[config.mk]
export PLATFORM = ihp-sg13g2
export DESIGN_NAME = n_output_ctrl
export DESIGN_NICKNAME = d
export VERILOG_FILES = /design/src/rtl/n_output_ctrl.sv
export SDC_FILE = /design/constraint.sdc
export NUM_CORES = 1
export LEC_CHECK = 0
export ABC_AREA = 1
export BUFFER_PORTS_ARGS = -buffer_cell sg13g2_buf_2
export CAP_MARGIN = 20
export CORE_AREA = 18 18 81 84
export DETAILED_ROUTE_END_ITERATION = 16
export DIE_AREA = 0 0 99 102
export GPL_TIMING_DRIVEN = 1
export SYNTH_ARGS = -nofsm -noshare
export SYNTH_HDL_FRONTEND = slang
export SYNTH_SLANG_ARGS = --single-unit
[constraint.sdc]
create_clock -name clk -period 1.7 [get_ports clk]
set_clock_uncertainty 0.05 [all_clocks]
set_input_delay 0.085 -clock clk [delete_from_list [all_inputs] [get_ports clk]]
set_output_delay 0.085 -clock clk [all_outputs]
set_load 0.005 [all_outputs]
[src/rtl/n_output_ctrl.sv]
// n_output_ctrl: north output-port controller for a 4-input router.
// Turns the arbiter grant into a one-hot dequeue strobe, holds the output
// for a multi-flit packet until its tail, and tracks downstream credits.
// Optional build macro: N_OUTPUT_CTRL_ERR_EN enables the sticky protocol-error
// flag (credit return at full count, or a non-one-hot grant while idle).
// Port bit order everywhere: s,w,e,l = [3:0].
module n_output_ctrl #(
  parameter int CREDIT_DEPTH = 4,
  parameter int CNT_W        = 3
) (
  input  logic             clk,
  input  logic             reset,
  input  logic [3:0]       grant_i,
  input  logic [3:0]       in_valid_i,
  input  logic [3:0]       in_tail_i,
  input  logic             credit_return_i,
  output logic             credit_avail_o,
  output logic             change_order_o,
  output logic [3:0]       send_o,
  output logic [3:0]       lock_o,
  output logic [CNT_W-1:0] credit_cnt_o,
  output logic             err_o
);

  typedef enum logic {
    IDLE   = 1'b0,
    LOCKED = 1'b1
  } state_t;

  localparam logic [CNT_W-1:0] CNT_FULL = CNT_W'(CREDIT_DEPTH);
  localparam logic [CNT_W-1:0] CNT_ZERO = {CNT_W{1'b0}};
  localparam logic [CNT_W-1:0] CNT_ONE  = {{(CNT_W-1){1'b0}}, 1'b1};

  state_t           state_r;
  state_t           state_next_s;
  logic [3:0]       lock_r;
  logic [CNT_W-1:0] credit_cnt_r;
  logic [3:0]       send_s;
  logic             send_any_s;
  logic             sent_tail_s;
  logic             credit_ok_s;

  // True when exactly one bit of the 4-bit vector is set.
  function automatic logic is_one_hot(input logic [3:0] v);
    return (v != 4'b0000) && ((v & (v - 4'b0001)) == 4'b0000);
  endfunction

  assign credit_ok_s = (credit_cnt_r != CNT_ZERO);
  assign send_any_s  = |send_s;
  assign sent_tail_s = |(send_s & in_tail_i);

  // Output decode: choose which input buffer (if any) is dequeued this cycle.
  always_comb begin
    send_s = 4'b0000;
    if (!reset) begin
      // Reset also masks the zero-latency strobe, not only the registers.
      send_s = 4'b0000;
    end else if (state_r == IDLE) begin
      if (is_one_hot(grant_i) && (|(grant_i & in_valid_i)) && credit_ok_s) begin
        send_s = grant_i;
      end else begin
        send_s = 4'b0000;
      end
    end else begin
      // Grant is ignored while a packet holds the output.
      if ((|(lock_r & in_valid_i)) && credit_ok_s) begin
        send_s = lock_r;
      end else begin
        send_s = 4'b0000;
      end
    end
  end

  // Next-state logic: a non-tail send opens a packet, a tail send closes it.
  always_comb begin
    state_next_s = state_r;
    case (state_r)
      IDLE: begin
        if (send_any_s && !sent_tail_s) begin
          state_next_s = LOCKED;
        end else begin
          state_next_s = IDLE;
        end
      end
      LOCKED: begin
        if (send_any_s && sent_tail_s) begin
          state_next_s = IDLE;
        end else begin
          state_next_s = LOCKED;
        end
      end
      default: state_next_s = IDLE;
    endcase
  end

  // State register.
  always_ff @(posedge clk or negedge reset) begin
    if (!reset) begin
      state_r <= IDLE;
    end else begin
      state_r <= state_next_s;
    end
  end

  // Lock register: remembers the port owning the output during a packet.
  always_ff @(posedge clk or negedge reset) begin
    if (!reset) begin
      lock_r <= 4'b0000;
    end else if (send_any_s && !sent_tail_s) begin
      lock_r <= send_s;
    end else if (send_any_s && sent_tail_s) begin
      lock_r <= 4'b0000;
    end else begin
      lock_r <= lock_r;
    end
  end

  // Credit counter: send consumes, return refunds, saturating at full depth.
  always_ff @(posedge clk or negedge reset) begin
    if (!reset) begin
      credit_cnt_r <= CNT_FULL;
    end else begin
      case ({send_any_s, credit_return_i})
        2'b10: credit_cnt_r <= credit_cnt_r - CNT_ONE;
        2'b01: begin
          if (credit_cnt_r != CNT_FULL) begin
            credit_cnt_r <= credit_cnt_r + CNT_ONE;
          end else begin
            credit_cnt_r <= credit_cnt_r;
          end
        end
        default: credit_cnt_r <= credit_cnt_r;
      endcase
    end
  end

`ifdef N_OUTPUT_CTRL_ERR_EN
  logic err_r;
  logic err_hit_s;

  assign err_hit_s = (credit_return_i && (credit_cnt_r == CNT_FULL)) ||
                     ((state_r == IDLE) && (grant_i != 4'b0000) && !is_one_hot(grant_i));

  // Sticky protocol-error flag, cleared only by reset.
  always_ff @(posedge clk or negedge reset) begin
    if (!reset) begin
      err_r <= 1'b0;
    end else if (err_hit_s) begin
      err_r <= 1'b1;
    end else begin
      err_r <= err_r;
    end
  end

  assign err_o = err_r;
`else
  assign err_o = 1'b0;
`endif

  assign credit_avail_o = (state_r == IDLE) && credit_ok_s;
  assign change_order_o = sent_tail_s;
  assign send_o         = send_s;
  assign lock_o         = lock_r;
  assign credit_cnt_o   = credit_cnt_r;

endmodule

== After elaboration in Yosys (flattened, before gate mapping) ==
Index checks and enable logic that the tools add are counted.
W data, S select, Z words.
Operators by class
  muxes and demuxes: 11
  bitwise gates (word level): 5
  add/subtract/negate cells: 3
  reduce and logical (&&, ||, !) cells: 18
  equal/unequal tests: 4
Operators with widths (count)
  $mux W4: 6
  $and A4 B4 Y4: 4
  $reduce_or A4 Y1: 4
  $logic_and A1 B1 Y1: 7
  $pmux W3 S2: 1
  $logic_not A4 Y1: 1
  $reduce_bool A2 Y1: 2
  $reduce_bool A4 Y1: 1
  $sub A4 B1 Y4 const B: 1
  $add A3 B1 Y3 const B: 1
  $mux W3: 1
  $ne A3 B3 Y1 const B: 1
  $reduce_bool A3 Y1: 1
  $sub A3 B1 Y3 const B: 1
  $eq A2 B1 Y1 const B: 1
  $eq A2 B2 Y1 const B: 1
  $mux W1: 2
  $ne A2 B2 Y1 const B: 1
  $pmux W1 S2: 1
  $reduce_and A2 Y1: 1
  $logic_not A1 Y1: 1
  $not A1 Y1: 1
Word-level totals
  flip-flop bits (word level): 8
  input bits: 15

== Depth between registers and ports, before layout ==
Gate-level depths: netlist (run 1).
  depth after elaboration: 15
  mapped depth: 16
  gate-level depth less buffers: 16

== Worst setup path before layout (run 1) ==
OpenSTA, ideal clock, no wires.
  path type: register to register
  start: reg credit_cnt_r[0], in the netlist credit_cnt_o[0]
  end: reg credit_cnt_r[2], in the netlist credit_cnt_o[2]
  arrival: 1055 ps
  library setup time: 125 ps
  path slack: 470 ps
  period minus slack after synthesis: 1230 ps
  stages on the path, launching flop included: 15
  cells stage by stage: dfrbpq_1 nor2_2 nand2_2 nand2_2 nor2_2 nand2_1 nand2_1 nand2_2 nand2_2 nor2_2 nand3_1 nand2_1 nand2_2 nand2_2 xnor2_1
Between the ends
  longest elaborated chain between the ends: 9
  elaborated cells between the ends (all ways): 18
  classes of those cells: 2 x add/sub; 4 x eq/ne; 6 x mux; 6 x reduce/logical
RTL lines
  start: declaration: RTL line 37  | logic [CNT_W-1:0] credit_cnt_r;
  start signal: assignment: RTL line 124  | 2'b10: credit_cnt_r <= credit_cnt_r - CNT_ONE;
  start signal: assignment: RTL line 127  | credit_cnt_r <= credit_cnt_r + CNT_ONE;
  start signal: assignment: RTL line 129  | credit_cnt_r <= credit_cnt_r;
  $reduce_bool A3 Y1: RTL line 48  | assign credit_ok_s = (credit_cnt_r != CNT_ZERO);
  $logic_and A1 B1 Y1 (on tied branches): RTL line 59, 66
  $mux W4 (on tied branches): RTL line 59, 66
  $mux W4: RTL line 58  | end else if (state_r == IDLE) begin
  $mux W4: RTL line 55  | if (!reset) begin
  $reduce_or A4 Y1: RTL line 49  | assign send_any_s = |send_s;
  $eq A2 B1 Y1 or $eq A2 B2 Y1 (tied branches): RTL line 123  | case ({send_any_s, credit_return_i})
  $ne A2 B2 Y1 (no source line) or $reduce_bool A2 Y1 (tied branches)
  $reduce_and A2 Y1 (no source line)
Parallel ways exist; a longest one is shown, timed or not. The select of a mux whose other input is x is not followed.
A chain may end at the register's enable or synchronous reset.

== Final worst setup path (run 1) ==
  start: reg credit_cnt_r[0], in the netlist credit_cnt_o[0]
  end: out change_order_o
Between the ends
  longest elaborated chain between the ends: 7
  elaborated cells between the ends (all ways): 9
  classes of those cells: 4 x mux; 1 x bitwise; 4 x reduce/logical
RTL lines
  $reduce_bool A3 Y1 *: RTL line 48
  $logic_and A1 B1 Y1 (on tied branches): RTL line 59, 66
  $mux W4 (on tied branches): RTL line 59, 66
  $mux W4 *: RTL line 58
  $mux W4 *: RTL line 55
  $and A4 B4 Y4 *: RTL line 50  | assign sent_tail_s = |(send_s & in_tail_i);
  $reduce_or A4 Y1 *: RTL line 50
  end: declaration: RTL line 18  | output logic change_order_o,
Every way passes the cells marked *; elsewhere a longest branch is shown, timed or not.

==> results.md, run 1 <==
- Status: complete, no violations
- Slew @ Worst Pin: ~0.13 ns
- Period utilization: a little over four fifths
- Share of cells above drive strength 1: between 40% and 50%
- Hold Vio Cnt, Final: 0
- Synthesis-to-finish area growth: 23.89%
- RSZ-0062 raised after global routing: false
- Cell variety after synth: 18
- Port bufs: 27
- Initial antenna violation count: 0
- DR iter-0 viols: 24
- Mapped cell area: ~1100 um^2
- Worst setup margin: 0.2615 ns
- GP Congestion: roughly 0.55
- Metal4 wire length: 33 um
- Most common cell on crit path: nand2_2
- Fmax: roughly 700 MHz
- Tap cell count: 0
- Pwr per Cell Area: roughly 620 nW/um^2
- Inst Count DP: between 100 and 150
- TritonCTS clock tree: built
- Vias in the first global route: 696
- Inserted Clock Buffers: 3
- Final WL: around 2600 um
- Worst-path cell chain: nor2_2 > nand2_2 > nand2_2 > nor2_2 > nand2_2 > nand2_2 > nand2_1 > nand2_1 > nand2_2 > inv_1 > a22oi_1 > nand2_2 > buf_2
- Synth Net Count: 110
- Slowest cell on crit path: dfrbpq_1
- Crit path DAT: between 1 and 1.5 ns
- Sink Count: 8
- WL Metal2: 1433 um
- Max stage delay on crit path: about 0.22 ns
- Max-fanout violation count: 0
- Tmin final: 1.439 ns
- Routed wire length per instance: approximately 21 um
- CP startpoint: credit_cnt_o[0]
- Slew Viols, Final: 0
- Final net count: between 100 and 150
- First-pass GRT wire length: between 4000 and 5000 um
- TNS Setup: 0 ns
- Synth area leaders: dfrbpq_1, nand2_1, nand2_2
- DRT Pass-1 Iters: 4
- CTS max path bufs: 2
- Min-delay worst type: input port to asynchronous set/reset pin
- Via/cell ratio: ~5.1
- Slew Limit Headroom: 94.89%
- Rows: 17
- Starting Density: roughly 29%
- Max Cap Violations: 0
- Setup-failing EPs final: 0
- GR Overflow Total: 0
- Cell count after synthesis: 95
- Sequential area share after synthesis: ~34%
- Top-area cell type share of the netlist area: between 30% and 40%
- Reg clk slew, reported paths: about 0.05 ns
- Required @ worst endpoint: ~1.6 ns
- Post-CTS setup buffers: 0
- ANT cells: 0
- Worst r2r src: credit_cnt_o[0]
- Post_cts resized: 0
- GRT Total Usage: ~3.8%
- Setup Crit Path Kind: register to output port
- Critical Path End Type: output port
- Die height: approximately 100 um
- H-tree lvl count: 1
- Leak pwr: ~160 nW
- # IOs: 29
- Yosys Warn Count: 1
- Crit-path max FO: 6
- Die area: approximately 10000 um^2
- Syn avg cell area: 12.07 um^2
- Non-Filler Instances: between 100 and 150
- Final antenna-violating net count: 0
- DR DRC count: 0
- Clock Latency Late Sink: around 0.15 ns
- Core footprint: ~4000 um^2
- DP Worst Slack: 0.3293 ns
- Hold slack: 0.1226 ns
- Max IR drop VDD: between 4 and 5 mV
- Number of synthesized register bits: 8
- DR WL Metal3: roughly 1200 um
- Vias: around 640
- Startpoint types: register
- DP Wirelength: 2298 um
- Largest net degree at the start of global routing: 8
- CTS Root Cell: buf_2
- Cell taking the most area after synthesis: dfrbpq_1
- Cts hold-fix bufs: 0
- DIE WIDTH: 99 um
[power breakdown]
group	switching, mW	total [mW]	internal, mW
Combinational	0.205	0.368	0.163
Clock	0.0371	0.0720	0.0348
Sequential	0.0585	0.436	0.378
[kinds of logic after synthesis]
family	synth area share (%)
XOR/XNOR	3.798
buffers and inverters	7.754
other	0.6330
AND/OR/NAND/NOR	43.67
AO/OA/AOI/OAI	9.962
flip-flops	34.18
[metrics by stage]
| step | total power [mW] | util [%] | instance area, um^2 |
|---|---|---|---|
| 3_5_place_dp | 0.8156 | 34.75 | 1393 |
| 4_1_cts | 0.8888 | 35.43 | 1421 |
| 5_1_grt | 0.9466 | 35.43 | 1421 |
| 2_1_floorplan | 0.6620 | - | 1147 |
| 6_report | 0.8762 | 35.43 | 1421 |
| 3_3_place_gp | 0.8016 | 34.75 | 1393 |
[cells in the mapped netlist (all sizes together)]
master / count
nand2: 40
inv: 15
dfrbpq: 8
nor2: 8
o21ai: 6
nand3: 4
a21oi: 3
a22oi: 2
nand4: 2
xnor2: 2
buf: 1
nand2b: 1
nor3: 1
tielo: 1
xor2: 1
[sequential cells by signal (all words and copies together) (netlist names)]
signal and cells:
state_r 1, lock_o 4, credit_cnt_o 3
[layer usage]
metal | share of wire (%) | vias up | global-route usage, %
Metal5 | 0 | - | 0
Metal3 | 44 | 6 | 5.871
Metal1 | - | 359 | -
Metal4 | 1.3 | 0 | 0
Metal2 | 54 | 278 | 9.685
[worst max-delay path: cells and delay by family, from the launching register on]
kind	cells	cell delay [ns]
simple gates	10	0.69
flops	1	0.22
buf+inv	2	0.16
compound gates	1	0.09
[layout make-up]
cell class / instances / area (um^2)
Fill cell: 286 / 2589
Multi-Input combinational cell: 70 / 658.6
Sequential cell: 8 / 391.9
Timing Repair Buffer: 28 / 254.0
Inverter: 15 / 81.65
Clock buffer: 3 / 27.22
Tie cell: 1 / 7.258
[cells in the final DEF (no fill, tap or decap), drive strengths merged]
| cell type | count |
|---|---|
| nand2 | 40 |
| buf | 31 |
| inv | 15 |
| dfrbpq | 8 |
| nor2 | 8 |
| o21ai | 6 |
| nand3 | 4 |
| a21oi | 3 |
| a22oi | 2 |
| nand4 | 2 |
| xnor2 | 2 |
| nor3 | 1 |
| nand2b | 1 |
| xor2 | 1 |
| tielo | 1 |
[path summary, 6_finish.rpt]
check	endpoint	depth (start not counted)	slack (ns)
max	change_order_o	13	0.26
min	state_r	1	0.12
max reg2reg	credit_cnt_o[1]	15	0.30
min reg2reg	credit_cnt_o[2]	1	0.28
max in group asynchronous	lock_o[3]	2	1.31
min in group clk	state_r	4	0.16
Power figures use the tool's default switching activity.
==> inputs of run 2 (changes only) <==
Settings changed: ABC_AREA 1 to 0.
Clock period 1.7 ns to 1.4 ns, I/O delays scaled along.
==> run 2 against run 1 <==
  * Largest power group unchanged
  * Area after synthesis decreased by 11%
  * Critical path depth is 4 lower
  * Combinational power fell by 92%
  * Clock power is 40% higher
  * First-iteration DRC count rose by 75%
  * Flip-flop and latch count did not move
  * Via count stayed put
  * Global-route usage increased by 0.23 points
  * Critical path type is now register to register
==> results.md, run 2 <==
- Die area: 10100 um^2
- Startpoint types: register
- Fmax: 744.5 MHz
- Leak pwr: roughly 160 nW
- Post-synth top flop: dfrbpq_1
- Worst setup margin: ~0.057 ns
- Sink Count: 8
- CTS Root Cell: buf_2
- DP Wirelength: ~2300 um
- Cell variety after synth: 21
- Max-fanout violation count: 0
- Min-delay worst type: input port to register
- GRT Total Usage: 4.026%
- H-tree lvl count: 1
- First-pass GRT wire length: around 4400 um
- Critical Path End Type: register
- Rows: 17
- Final antenna-violating net count: 0
- GP Congestion: ~0.52
- Vias: ~640
- GR Overflow Total: 0
- Hold Vio Cnt, Final: 0
- Top cells by count, synth: inv_1, dfrbpq_1, nand2_1
- Most common cell after layout, fill and taps aside: buf_2
- Tmin final: about 1.3 ns
- Cell count after synthesis: 71
- Final net count: about 130
- Final WL: around 2800 um
- Starting Density: between 20% and 30%
- Metal2 Resource Use GR: just under 10%
- Status: complete, no violations
- Required @ worst endpoint: around 1.4 ns
- TNS Setup: 0 ns
- CTS max path bufs: 2
- Final Instance Area: around 1500 um^2
- Syn avg cell area: around 14 um^2
- Sequential area share after synthesis: 38.24%
- Setup Crit Path Kind: register to register
- Yosys Warn Count: 1
- Layer with the highest usage: Metal2
- Max Cap Violations: 0
- DR iter-0 viols: 42
- Clock Latency Late Sink: roughly 0.15 ns
- Slew @ Worst Pin: around 0.23 ns
- Setup-failing EPs final: 0
- Most frequent cells in the layout: buf_2, buf_1, inv_1, nand4_1, nand2_1
- Tap cell count: 0
- Cell taking the most area after synthesis: dfrbpq_1
- Number of synthesized register bits: 8
- Most frequent cell after synthesis: inv_1
- Core footprint: between 4000 and 5000 um^2
- Initial antenna violation count: 0
- Synth area leaders: dfrbpq_1, nand4_1, mux2_1
- Crit path DAT: between 1 and 1.5 ns
- Share of cells above drive strength 1: between 40% and 50%
- Slew Limit Headroom: between 90% and 100%
- Metal4 GRT Util: 0%
- Slew Viols, Final: 0
- Inserted Clock Buffers: 3
- Cts hold-fix bufs: 0
- Synthesis-to-finish area growth: 42.48%
- Period utilization: between 90% and 100%
- Routed wire length per instance: ~24 um
- Mapped cell area: about 1000 um^2
- Placed cell area: 1346 um^2
- DR DRC count: 0
- Hold slack: ~0.093 ns
- Synth Net Count: between 80 and 90
- Port bufs: 27
- Max FFs per register: 4
- DIE WIDTH: slightly below 100 um
- Fillers: between 200 and 300
- # IOs: 29
- Vias in the first global route: approximately 720
- Top-area cell type share of the netlist area: around two fifths
- Die height: ~100 um
- Largest net degree at the start of global routing: 9
- ANT cells: 0
- Reg clk slew, reported paths: around 0.050 ns
- DRT Pass-1 Iters: 4
- Pwr per Cell Area: between 200 and 300 nW/um^2
- Metal3 Use GR: 6.689%
- TritonCTS clock tree: built
- Max IR drop VDD: between 3 and 4 mV
- Via/cell ratio: between 5 and 6
- DP Worst Slack: approximately 0.012 ns
- Crit-path max FO: 7
-- run 2: cell types whose count changed after synthesis, sizes merged, moves of 4 or more --
cell and delta:
inv -6, mux2 +4, nand2 -27, nand4 +5, nor2 -6
-- run 2: timing repair --
| item | CTS | global route |
|---|---|---|
| setup endpoints to repair | 2 | 9 |
| pin swaps | 1 | 4 |
| setup buffers | 1 | 6 |
| gates resized for setup | 0 | 7 |
-- run 2: report_power, final --
part | internal (mW) | total (mW) | switching (mW)
clock | 0.0504 | 0.101 | 0.0508
sequential | 0.304 | 0.304 | 0
combinational | 0.0147 | 0.0308 | 0.0161
-- run 2: metal layers --
layer	part of all wire, %	routed length, um
Metal5	0	0
Metal4	1.6	46
Metal3	46	1287
Metal2	53	1488
-- run 2: worst paths after layout --
| check | from | end | slack (ns) | cells past startpoint |
|---|---|---|---|---|
| worst min-delay path | in_tail_i[1] | lock_o[1] | 0.09 | 4 |
| min in group asynchronous | reset | state_r | 0.29 | 2 |
| worst max register to register | credit_cnt_o[0] | credit_cnt_o[0] | 0.06 | 9 |
| max in group asynchronous | reset | lock_o[2] | 0.98 | 2 |
| worst max-delay path | credit_cnt_o[0] | credit_cnt_o[0] | 0.06 | 9 |
| worst min register to register | state_r | state_r | 0.32 | 2 |
-- run 2: final cells by class --
| type | count | area [um^2] | share of cell area [%] |
|---|---|---|---|
| inverter | 9 | 48.99 | 3.354 |
| clock buffer | 4 | 34.47 | 2.360 |
| timing repair buffer | 44 | 373.8 | 25.59 |
| tie | 1 | 7.258 | 0.4969 |
| multi-input combinational | 52 | 598.8 | 40.99 |
| sequential | 8 | 397.4 | 27.21 |
-- run 2: stage by stage --
step                      power, mW  util [%]  instances
after global placement       0.3365     33.57        108
after detailed placement     0.3370     33.57        108
after global routing         0.4543     36.43        118
after floorplan              0.3164         -         71
final                        0.4358     36.43        118
after CTS                    0.4391     34.66        113
-- run 2: critical path, stage by stage, from the launching register on --
cell      delay, ns
dfrbpq_2       0.19
nor2_2         0.09
nand2_2        0.12
buf_1          0.09
nand4_1        0.05
o21ai_1        0.09
nor4_2         0.13
buf_2          0.14
mux2_1         0.17
mux2_1         0.11
-- run 2: cell families after synthesis --
family / Yosys count / share of synthesized area, %
xor gates and xnor gates: 3 / 4.248
DFF: 8 / 38.24
muxes: 4 / 7.081
other: 1 / 0.7081
buffers and inverters: 10 / 5.488
AOI/OAI and AO/OA: 13 / 12.73
and+or+nand+nor: 32 / 31.51
==> inputs of run 3 (changes only) <==
Clock period 1.4 ns to 1.1 ns, I/O delays scaled along.
==> run 3 against run 2 <==
  * Critical path depth unchanged
  * Worst setup slack got worse by 0.25 ns
  * Fmax increased by 4.1%
  * Via count increased by 14%
  * Clock-buffer cell count unchanged
  * Flip-flop and latch count unchanged
  * Final cell count increased by 16%
  * Hold slack got worse by 0.032 ns
  * The flow now finishes with violations (negative setup slack)
  * Critical endpoint unchanged
  * Highest routed layer unchanged
  * Power increased by 30%
  * Non-clock buffer count increased by 19
  * Global-route usage increased by 0.31 points
==> results.md, run 3 (synthesized netlist as in run 2, its figures left out) <==
- Rows: 17
- Fillers: 271
- Tap cell count: 0
- Final Instance Area: ~1600 um^2
- DR iter-0 viols: 48
- Slew @ Worst Pin: 0.2447 ns
- Max FFs per register: 4
- Sink Count: 8
- DRT Pass-1 Iters: 4
- Die height: just over 100 um
- Comb power frac: under 10%
- GP Congestion: between 0.5 and 0.6
- Startpoint types: register
- Core footprint: about 4000 um^2
- Initial antenna violation count: 0
- P_int: 0.4723 mW
- Max IR drop VDD: around 3.2 mV
- Most common cell after layout, fill and taps aside: buf_2
- Largest net degree at the start of global routing: 9
- Leak pwr: roughly 150 nW
- Vias in the first global route: between 800 and 900
- Pwr per Cell Area: approximately 340 nW/um^2
- Worst setup margin: -0.1903 ns
- Inserted Clock Buffers: 3
- Slew Limit Headroom: between 90% and 100%
- DIE WIDTH: between 90 and 100 um
- Required @ worst endpoint: about 1.1 ns
- Clock Latency Late Sink: approximately 0.16 ns
- Status: finished with violations
- ANT cells: 0
- Crit-path max FO: 7
- Setup Crit Path Kind: register to register
- DR DRC count: 0
- Final net count: 153
- Slew Viols, Final: 0
- H-tree lvl count: 1
- Failing checks: negative setup slack
- Max Cap Violations: 0
- Setup-failing EPs final: 11
- Hold Vio Cnt, Final: 0
- Share of cells above drive strength 1: 40.88%
- Max-fanout violation count: 0
- Clock share of power: 23.6%
- Die area: a little over 10000 um^2
- TNS Setup: -1.540 ns
- Sw Ratio: 16.30%
- Routed wire length per instance: 21.68 um
- Final antenna-violating net count: 0
- Synthesis-to-finish area growth: 60.53%
- RSZ-0062 raised after global routing: true
- Cts hold-fix bufs: 0
- Critical Path End Type: register
- Placed cell area: around 1500 um^2
- Vias: about 740
- Min-delay worst type: input port to register
- Final WL: between 2000 and 3000 um
- Starting Density: around a quarter
- Fmax: 775.0 MHz
- Via/cell ratio: 5.365
- Sw power: 0.09202 mW
- DP Wirelength: around 2400 um
- Most frequent cells in the layout: buf_2, buf_1, inv_1, nand4_1, nand2_1
- Port bufs: 27
- Reg clk slew, reported paths: about 0.060 ns
- # IOs: 29
- GR Overflow Total: 0
- TritonCTS clock tree: built
- First-pass GRT wire length: between 4000 and 5000 um
- Reg power frac: around two thirds
- Period utilization: 117.3%
- Crit path DAT: 1.28 ns
- Tmin final: ~1.3 ns
- CTS max path bufs: 2
- DP Worst Slack: -0.1674 ns
- GRT Total Usage: under 10%
- CTS Root Cell: buf_2
-- run 3: cell count changes in the layout (fill, tap and decap cells not counted) --
cell	previous run	this run
inv_1	9	8
buf_8	0	2
buf_2	33	37
inv_2	0	1
a21oi_1	3	2
a21oi_2	0	1
buf_1	15	28
-- run 3: per-stage QoR --
step / util, % / power, mW / hold slack (ns) / std cells
after floorplan: - / 0.4026 / 0.1020 / 71
after global placement: 36.56 / 0.4326 / 0.2300 / 124
after detailed placement: 36.56 / 0.4336 / 0.2202 / 124
after CTS: 39.64 / 0.5668 / 0.04386 / 135
after global routing: 41.04 / 0.5838 / 0.05451 / 137
final: 41.04 / 0.5645 / 0.06075 / 137
-- run 3: path summary, 6_finish.rpt --
kind | start | to | slack (ns) | cells past startpoint
worst max-delay path | credit_cnt_o[0] | credit_cnt_o[0] | -0.19 | 9
worst min-delay path | in_tail_i[2] | lock_o[2] | 0.06 | 4
worst max register to register | credit_cnt_o[0] | credit_cnt_o[0] | -0.19 | 9
worst min register to register | credit_cnt_o[1] | credit_cnt_o[1] | 0.34 | 2
max in group asynchronous | reset | lock_o[1] | 0.68 | 2
min in group asynchronous | reset | state_r | 0.28 | 2
-- run 3: repair_timing --
| action | CTS | global route |
|---|---|---|
| setup endpoints to repair | 13 | 13 |
| pin swaps | 14 | 18 |
| setup buffers | 7 | 6 |
| cloned | 0 | 0 |
| resized for setup | 8 | 9 |
-- run 3: power groups by stage --
stage               Clock [mW]  Sequential [mW]  Combinational (mW)
floorplan                    0            0.392              0.0104
global placement             0            0.392              0.0406
detailed placement           0            0.392              0.0417
CTS                      0.138            0.386              0.0432
global route             0.149            0.385              0.0492
finish                   0.133            0.386              0.0449
-- run 3: area by class of cell --
| cell class | count | area (um^2) | area share, % |
|---|---|---|---|
| clock buffer | 4 | 34.47 | 2.095 |
| inverter | 9 | 50.80 | 3.087 |
| multi-input combinational | 52 | 604.2 | 36.71 |
| sequential | 8 | 397.4 | 24.15 |
| tie | 1 | 7.258 | 0.4410 |
| timing repair buffer | 63 | 551.6 | 33.52 |
-- run 3: critical path, stage by stage (launching register included) --
cell	delay, ns
dfrbpq_2	0.19
nor2_2	0.07
nand2_2	0.12
nand4_1	0.08
o21ai_1	0.08
buf_1	0.09
nor4_2	0.08
buf_2	0.14
mux2_1	0.17
mux2_1	0.11
-- run 3: metal layers --
metal	GRT usage, %	wire [um]	part of all wire (%)
Metal2	9.967	1425	48
Metal5	0	0	0
Metal3	7.581	1492	50
Metal4	0	52	1.8
